## config.mk

```make
export PLATFORM = ihp-sg13g2
export DESIGN_NAME = divider
export DESIGN_NICKNAME = d
export VERILOG_FILES = /design/src/rtl/alu_defs.sv /design/src/rtl/div_step.sv /design/src/rtl/divider.sv
export SDC_FILE = /design/constraint.sdc
export NUM_CORES = 1
export LEC_CHECK = 0
export ABC_AREA = 0
export ABC_CLOCK_PERIOD_IN_PS = 3300
export BUFFER_PORTS_ARGS = -buffer_cell sg13g2_buf_2
export CAP_MARGIN = 20
export CORE_ASPECT_RATIO = 0.7
export CORE_MARGIN = 20
export CORE_UTILIZATION = 56
export DETAILED_ROUTE_END_ITERATION = 6
export PLACE_DENSITY = 0.8
export RECOVER_POWER = 100
export SLEW_MARGIN = 40
export SYNTH_ARGS = -nofsm -noshare
export SYNTH_HDL_FRONTEND = slang
export SYNTH_HIERARCHICAL = 1
export SYNTH_SLANG_ARGS = --single-unit
```

## constraint.sdc

```tcl
create_clock -name clk -period 3.3 [get_ports clk]
set_input_delay 0.33 -clock clk [delete_from_list [all_inputs] [get_ports clk]]
set_output_delay 0.33 -clock clk [all_outputs]
set_load 0.03 [all_outputs]
```

## src/rtl/alu_defs.sv

```systemverilog
// Shared definitions for the execute-stage arithmetic units.
// Provides the operand width, the divide operation codes (funct3[1:0]),
// the divider state encoding and small op-decode helpers.
package alu_defs;

  localparam int XLEN = 32;

  typedef enum logic [1:0] {
    DIV  = 2'b00,
    DIVU = 2'b01,
    REM  = 2'b10,
    REMU = 2'b11
  } div_op_e;

  typedef enum logic [1:0] {
    IDLE = 2'b00,
    CALC = 2'b01,
    DONE = 2'b10
  } div_state_e;

  function automatic logic is_signed_op(input div_op_e op);
    return ~op[0];
  endfunction

  function automatic logic is_rem_op(input div_op_e op);
    return op[1];
  endfunction

endpackage

```

## src/rtl/div_step.sv

```systemverilog
// One restoring shift-subtract step of the divider (combinational).
// Ports:
//   rem_in   - current partial remainder (XLEN+1 bits)
//   dvd_msb  - dividend bit shifted into the remainder this step
//   divisor  - divisor magnitude
//   rem_out  - partial remainder after the step
//   q_bit    - quotient bit produced by the step
module div_step #(
  parameter int XLEN = 32
) (
  input  logic [XLEN:0]   rem_in,
  input  logic            dvd_msb,
  input  logic [XLEN-1:0] divisor,
  output logic [XLEN:0]   rem_out,
  output logic            q_bit
);

  logic [XLEN+1:0] shifted;
  logic [XLEN+1:0] trial;

  // One guard bit above the remainder so the borrow lands in the MSB.
  assign shifted = {rem_in, dvd_msb};
  assign trial   = shifted - {2'b00, divisor};
  assign q_bit   = ~trial[XLEN+1];
  assign rem_out = q_bit ? trial[XLEN:0] : shifted[XLEN:0];

endmodule

```

## src/rtl/divider.sv

```systemverilog
// Iterative RV32M divide unit (div, divu, rem, remu), one quotient bit per
// clock using a restoring datapath. Operations are issued over an
// in_valid/in_ready handshake and retired over out_valid/out_ready.
// Ports:
//   clk, rst_n           - clock, synchronous active-low reset
//   in_valid, in_ready   - issue handshake
//   operand_a, operand_b - dividend, divisor
//   div_op               - funct3[1:0]: 00 div, 01 divu, 10 rem, 11 remu
//   out_valid, out_ready - result handshake
//   h                    - quotient or remainder
//
// state | meaning
// IDLE  | waiting for an operation, in_ready high
// CALC  | shifting out one quotient bit per cycle
// DONE  | result held on h, out_valid high
module divider #(
  parameter int XLEN = alu_defs::XLEN
) (
  input  logic            clk,
  input  logic            rst_n,
  input  logic            in_valid,
  output logic            in_ready,
  input  logic [XLEN-1:0] operand_a,
  input  logic [XLEN-1:0] operand_b,
  input  logic [1:0]      div_op,
  output logic            out_valid,
  input  logic            out_ready,
  output logic [XLEN-1:0] h
);

  localparam int CNT_W = $clog2(XLEN);
  localparam logic [CNT_W-1:0] LAST_CNT = CNT_W'(XLEN - 1);
  localparam logic [XLEN-1:0] MIN_NEG = {1'b1, {(XLEN-1){1'b0}}};

  alu_defs::div_state_e state;
  alu_defs::div_op_e    op_q;
  alu_defs::div_op_e    op_in;

  logic [XLEN-1:0]  dvd;
  logic [XLEN-1:0]  dvs;
  logic [XLEN:0]    rem;
  logic [CNT_W-1:0] count;
  logic             neg_q;
  logic             neg_r;

  logic            sgn_in;
  logic [XLEN-1:0] abs_a;
  logic [XLEN-1:0] abs_b;
  logic            div_zero;
  logic            overflow;

  logic [XLEN:0]   rem_nxt;
  logic            q_bit;
  logic [XLEN-1:0] q_raw;
  logic [XLEN-1:0] q_fix;
  logic [XLEN-1:0] r_fix;

  assign op_in    = alu_defs::div_op_e'(div_op);
  assign sgn_in   = alu_defs::is_signed_op(op_in);
  assign abs_a    = (sgn_in && operand_a[XLEN-1]) ? -operand_a : operand_a;
  assign abs_b    = (sgn_in && operand_b[XLEN-1]) ? -operand_b : operand_b;
  assign div_zero = (operand_b == '0);
  assign overflow = sgn_in && (operand_a == MIN_NEG) && (operand_b == '1);

  div_step #(.XLEN(XLEN)) u_step (
    .rem_in  (rem),
    .dvd_msb (dvd[XLEN-1]),
    .divisor (dvs),
    .rem_out (rem_nxt),
    .q_bit   (q_bit)
  );

  // The dividend register doubles as the quotient shift register.
  assign q_raw = {dvd[XLEN-2:0], q_bit};
  assign q_fix = (alu_defs::is_signed_op(op_q) && neg_q) ? -q_raw : q_raw;
  assign r_fix = (alu_defs::is_signed_op(op_q) && neg_r) ? -rem_nxt[XLEN-1:0]
                                                         : rem_nxt[XLEN-1:0];

  assign in_ready  = (state == alu_defs::IDLE);
  assign out_valid = (state == alu_defs::DONE);

  always_ff @(posedge clk) begin
    if (!rst_n) begin
      state <= alu_defs::IDLE;
      op_q  <= alu_defs::DIV;
      dvd   <= '0;
      dvs   <= '0;
      rem   <= '0;
      count <= '0;
      neg_q <= 1'b0;
      neg_r <= 1'b0;
      h     <= '0;
    end else begin
      case (state)
        alu_defs::IDLE: begin
          if (in_valid) begin
            op_q  <= op_in;
            dvd   <= abs_a;
            dvs   <= abs_b;
            neg_q <= operand_a[XLEN-1] ^ operand_b[XLEN-1];
            neg_r <= operand_a[XLEN-1];
            rem   <= '0;
            count <= '0;
            if (div_zero) begin
              h     <= alu_defs::is_rem_op(op_in) ? operand_a : '1;
              state <= alu_defs::DONE;
            end else if (overflow) begin
              h     <= alu_defs::is_rem_op(op_in) ? '0 : MIN_NEG;
              state <= alu_defs::DONE;
            end else begin
              state <= alu_defs::CALC;
            end
          end
        end
        alu_defs::CALC: begin
          rem   <= rem_nxt;
          dvd   <= q_raw;
          count <= count + 1'b1;
          if (count == LAST_CNT) begin
            h     <= alu_defs::is_rem_op(op_q) ? r_fix : q_fix;
            state <= alu_defs::DONE;
          end
        end
        alu_defs::DONE: begin
          if (out_ready) state <= alu_defs::IDLE;
        end
        default: state <= alu_defs::IDLE;
      endcase
    end
  end

endmodule

```

==> flow_summary.toml <==
[outcome]
status = "complete, but fails checks"
violations = "fanout limit, setup timing"

[synth]
avgSynthCellArea_um2 = 13.6
ys_seq_area_share_pct = 33.6
synth-seq-cells = 140
yosysWarnings = 4
yosys.area.top_type = "dfrbpq_1"
ys_types = 39
ys_top_cells_by_area = "dfrbpq_1 34%, xnor2_1 8.0%, nor2_1 6.0%"
synth_area_mm2 = 0.0204
yosys_most_used_dff = "dfrbpq_1"
yosysTopAreaCellShare_pct = 33.6
synthCells = 1498

[critical_path]
criticalPathCategory = "reg -> reg"
start_kind = "register"
slowest_delay_ns = 0.20
cp.required_ns = 3.56
crit_top_cell = "buf_1"
path_buf_inv = 8
critPathSlowestCell = "dfrbpq_2"
worstSetupEndpointType = "register"
cpLargestDelayFamily = "simple AND/OR/NAND/NOR gates"
arrival_ns = 3.77
critPathMaxFanout = 6

[routing]
routed_via_density = 6.27
vias = 12615
drt_pass1_iterations = 5
metal3WireLength_mm = 24.1
wl_metal2_mm = 25.3
routed_wl_mm = 53.0
avgRoutedWirePerCell_um = 26.3
first_iter_violations = 870
metal4WireLength_mm = 3.37
ant_nets = 0
post-route-drc-count = 0

[floorplan]
rows = 41
dieArea_mm2 = 0.0536
io_pins = 104
taps = 0
core_mm2 = 0.0353
start_util_pct = 57.8
die_w_um = 268
dieHeight_um = 200

[global_route]
antenna_found_initial = 0
grt_pass1_wl_mm = 81.6
grt_start_max_net_pins = 17
first_global_vias = 12346
grt.overflow.total = 0
track_usage_pct = 12.8

[finish]
layout_common_cells = "335 x buf_1, 165 x nor2_1, 140 x tiehi, 138 x dfrbpq_1, 134 x o21ai_1"
antennaDiodeCount = 0
final_util_pct = 72.3
instances_no_fill = 2013
fillCellCount = 1656
multi_input_comb_area_mm2 = 0.0122
nNetsFinal = 2073
final_common_cell = "buf_1"
drive_gt1_share_pct = 11.5
seqCellArea_mm2 = 0.00686
final_cell_area_mm2 = 0.0256
area_delta_synth_final_pct = 25.1

[clocking]
htreeDepth = 5
cts.path.max_buffers = 3
cts_tree = "built"
hold_buffers = 0
clock_latency_ns = 0.38
cts.clk_slew.worst_paths_ns = 0.03
clkSinkCount = 140
numCtsBuffers = 49
root_buffer = "buf_8"

[place]
post_dp_cell_area_mm2 = 0.0235
gp_congestion = 0.554
io_buffer_count = 103
dp_hpwl_mm = 41.8
dp.cells = 1926

[timing]
drv_fanout = 1
fmax_mhz = 285
hold_viol = 0
setup_viol = 25
post-route-min-period_ns = 3.51
skew_ns = 0.00836
period_share_pct = 106
slew_viol_final = 0
tightest_slew_ns = 0.723
setup_slack_ns = -0.212
fin_hold_ws_ns = 0.197
rsz0062_at_grt = "yes"
slew_headroom_pct = 71.2
setup_tns_ns = -2.80

[run]
cap_violations = 0

[power_and_ir_drop]
p_leak_uw = 0.772
powerDensity_mw_per_mm2 = 231
vdd_drop_max_mv = 6.50

[worst_hold_path]
hold_path.class = "in -> reg"
[repair_timing]
item	4_1_cts	5_1_grt
cloned	0	0
gates resized for setup	25	35
setup buffers	14	13
setup endpoints to repair	28	29
pin swaps	22	42
[per-stage QoR]
| step | worst slack [ns] | total power [uW] |
|---|---|---|
| detailed placement | -0.451 | 3730 |
| global placement | -0.206 | 3690 |
| CTS | -0.0791 | 5830 |
| finish | -0.212 | 5900 |
| global route | -0.434 | 6090 |
| floorplan | 0.0230 | 3350 |
[metal layers]
layer | track usage [%] | up-vias | share of wire [%]
Metal1 | - | 6199 | -
Metal2 | 30.6 | 5747 | 48
Metal3 | 21.1 | 643 | 46
Metal4 | 0.576 | 26 | 6.3
Metal5 | 0.0700 | - | 0.49
[cell families after synthesis]
family,count (synthesis),share of synthesized area [%]
compound gates,414,20.9
xor+xnor,181,12.9
buf+inv,192,7.59
flops,140,33.6
mux,4,0.355
other cells,1,0.0355
simple gates,566,24.7
[worst register-to-register path, delay by kind of cell (launching register included)]
family                 cells  stage delay, ns
AO/OA/AOI/OAI              6            0.73
XOR/XNOR                   3            0.36
buffers and inverters      8            0.92
flip-flops                 1            0.20
AND/OR/NAND/NOR           10            1.19
[flip-flops by register name, indices dropped and copies added, names as in the netlist]
name,cells
dvd,32
neg_r,1
state,2
dvs,32
h,32
rem,33
op_q,2
count,5
neg_q,1
[Yosys cell counts (all sizes together), types with 6 or more instances]
cell    number
buf        124
nor2b       35
nor2       196
and2        13
nand2       83
dfrbpq     140
xor2        68
nor4        32
nor3        73
o21ai      134
nand3       25
nand4       23
inv         68
a221oi      45
xnor2      113
and4         6
or4          6
a21oi      133
nand2b      42
or2         11
a22oi       65
or3         11
a21o        37
[worst paths after layout]
path | from | endpoint | slack (ns) | cells past startpoint
max | dvs[15]$_SDFFE_PN0P_ | h[31]$_SDFFE_PN0P_ | -0.21 | 27
max reg2reg | dvs[15]$_SDFFE_PN0P_ | h[31]$_SDFFE_PN0P_ | -0.21 | 27
min | div_op[0] | op_q[0]$_SDFFE_PN0P_ | 0.20 | 3
min reg2reg | h[9]$_SDFFE_PN0P_ | h[9]$_SDFFE_PN0P_ | 0.30 | 1
[area by class of cell]
type | count | area share, %
timing repair buffer | 439 | 13.8
multi-input combinational | 1165 | 47.8
sequential | 140 | 26.8
tie | 140 | 3.97
inverter | 68 | 1.46
clock buffer | 49 | 5.88
clock inverter | 12 | 0.256
[where the power goes]
| part | internal, uW | switching [uW] |
|---|---|---|
| Clock | 1450 | 652 |
| Sequential | 2510 | 107 |
| Combinational | 444 | 736 |
| Total | 4400 | 1500 |
(Power assumes the default switching activity.)
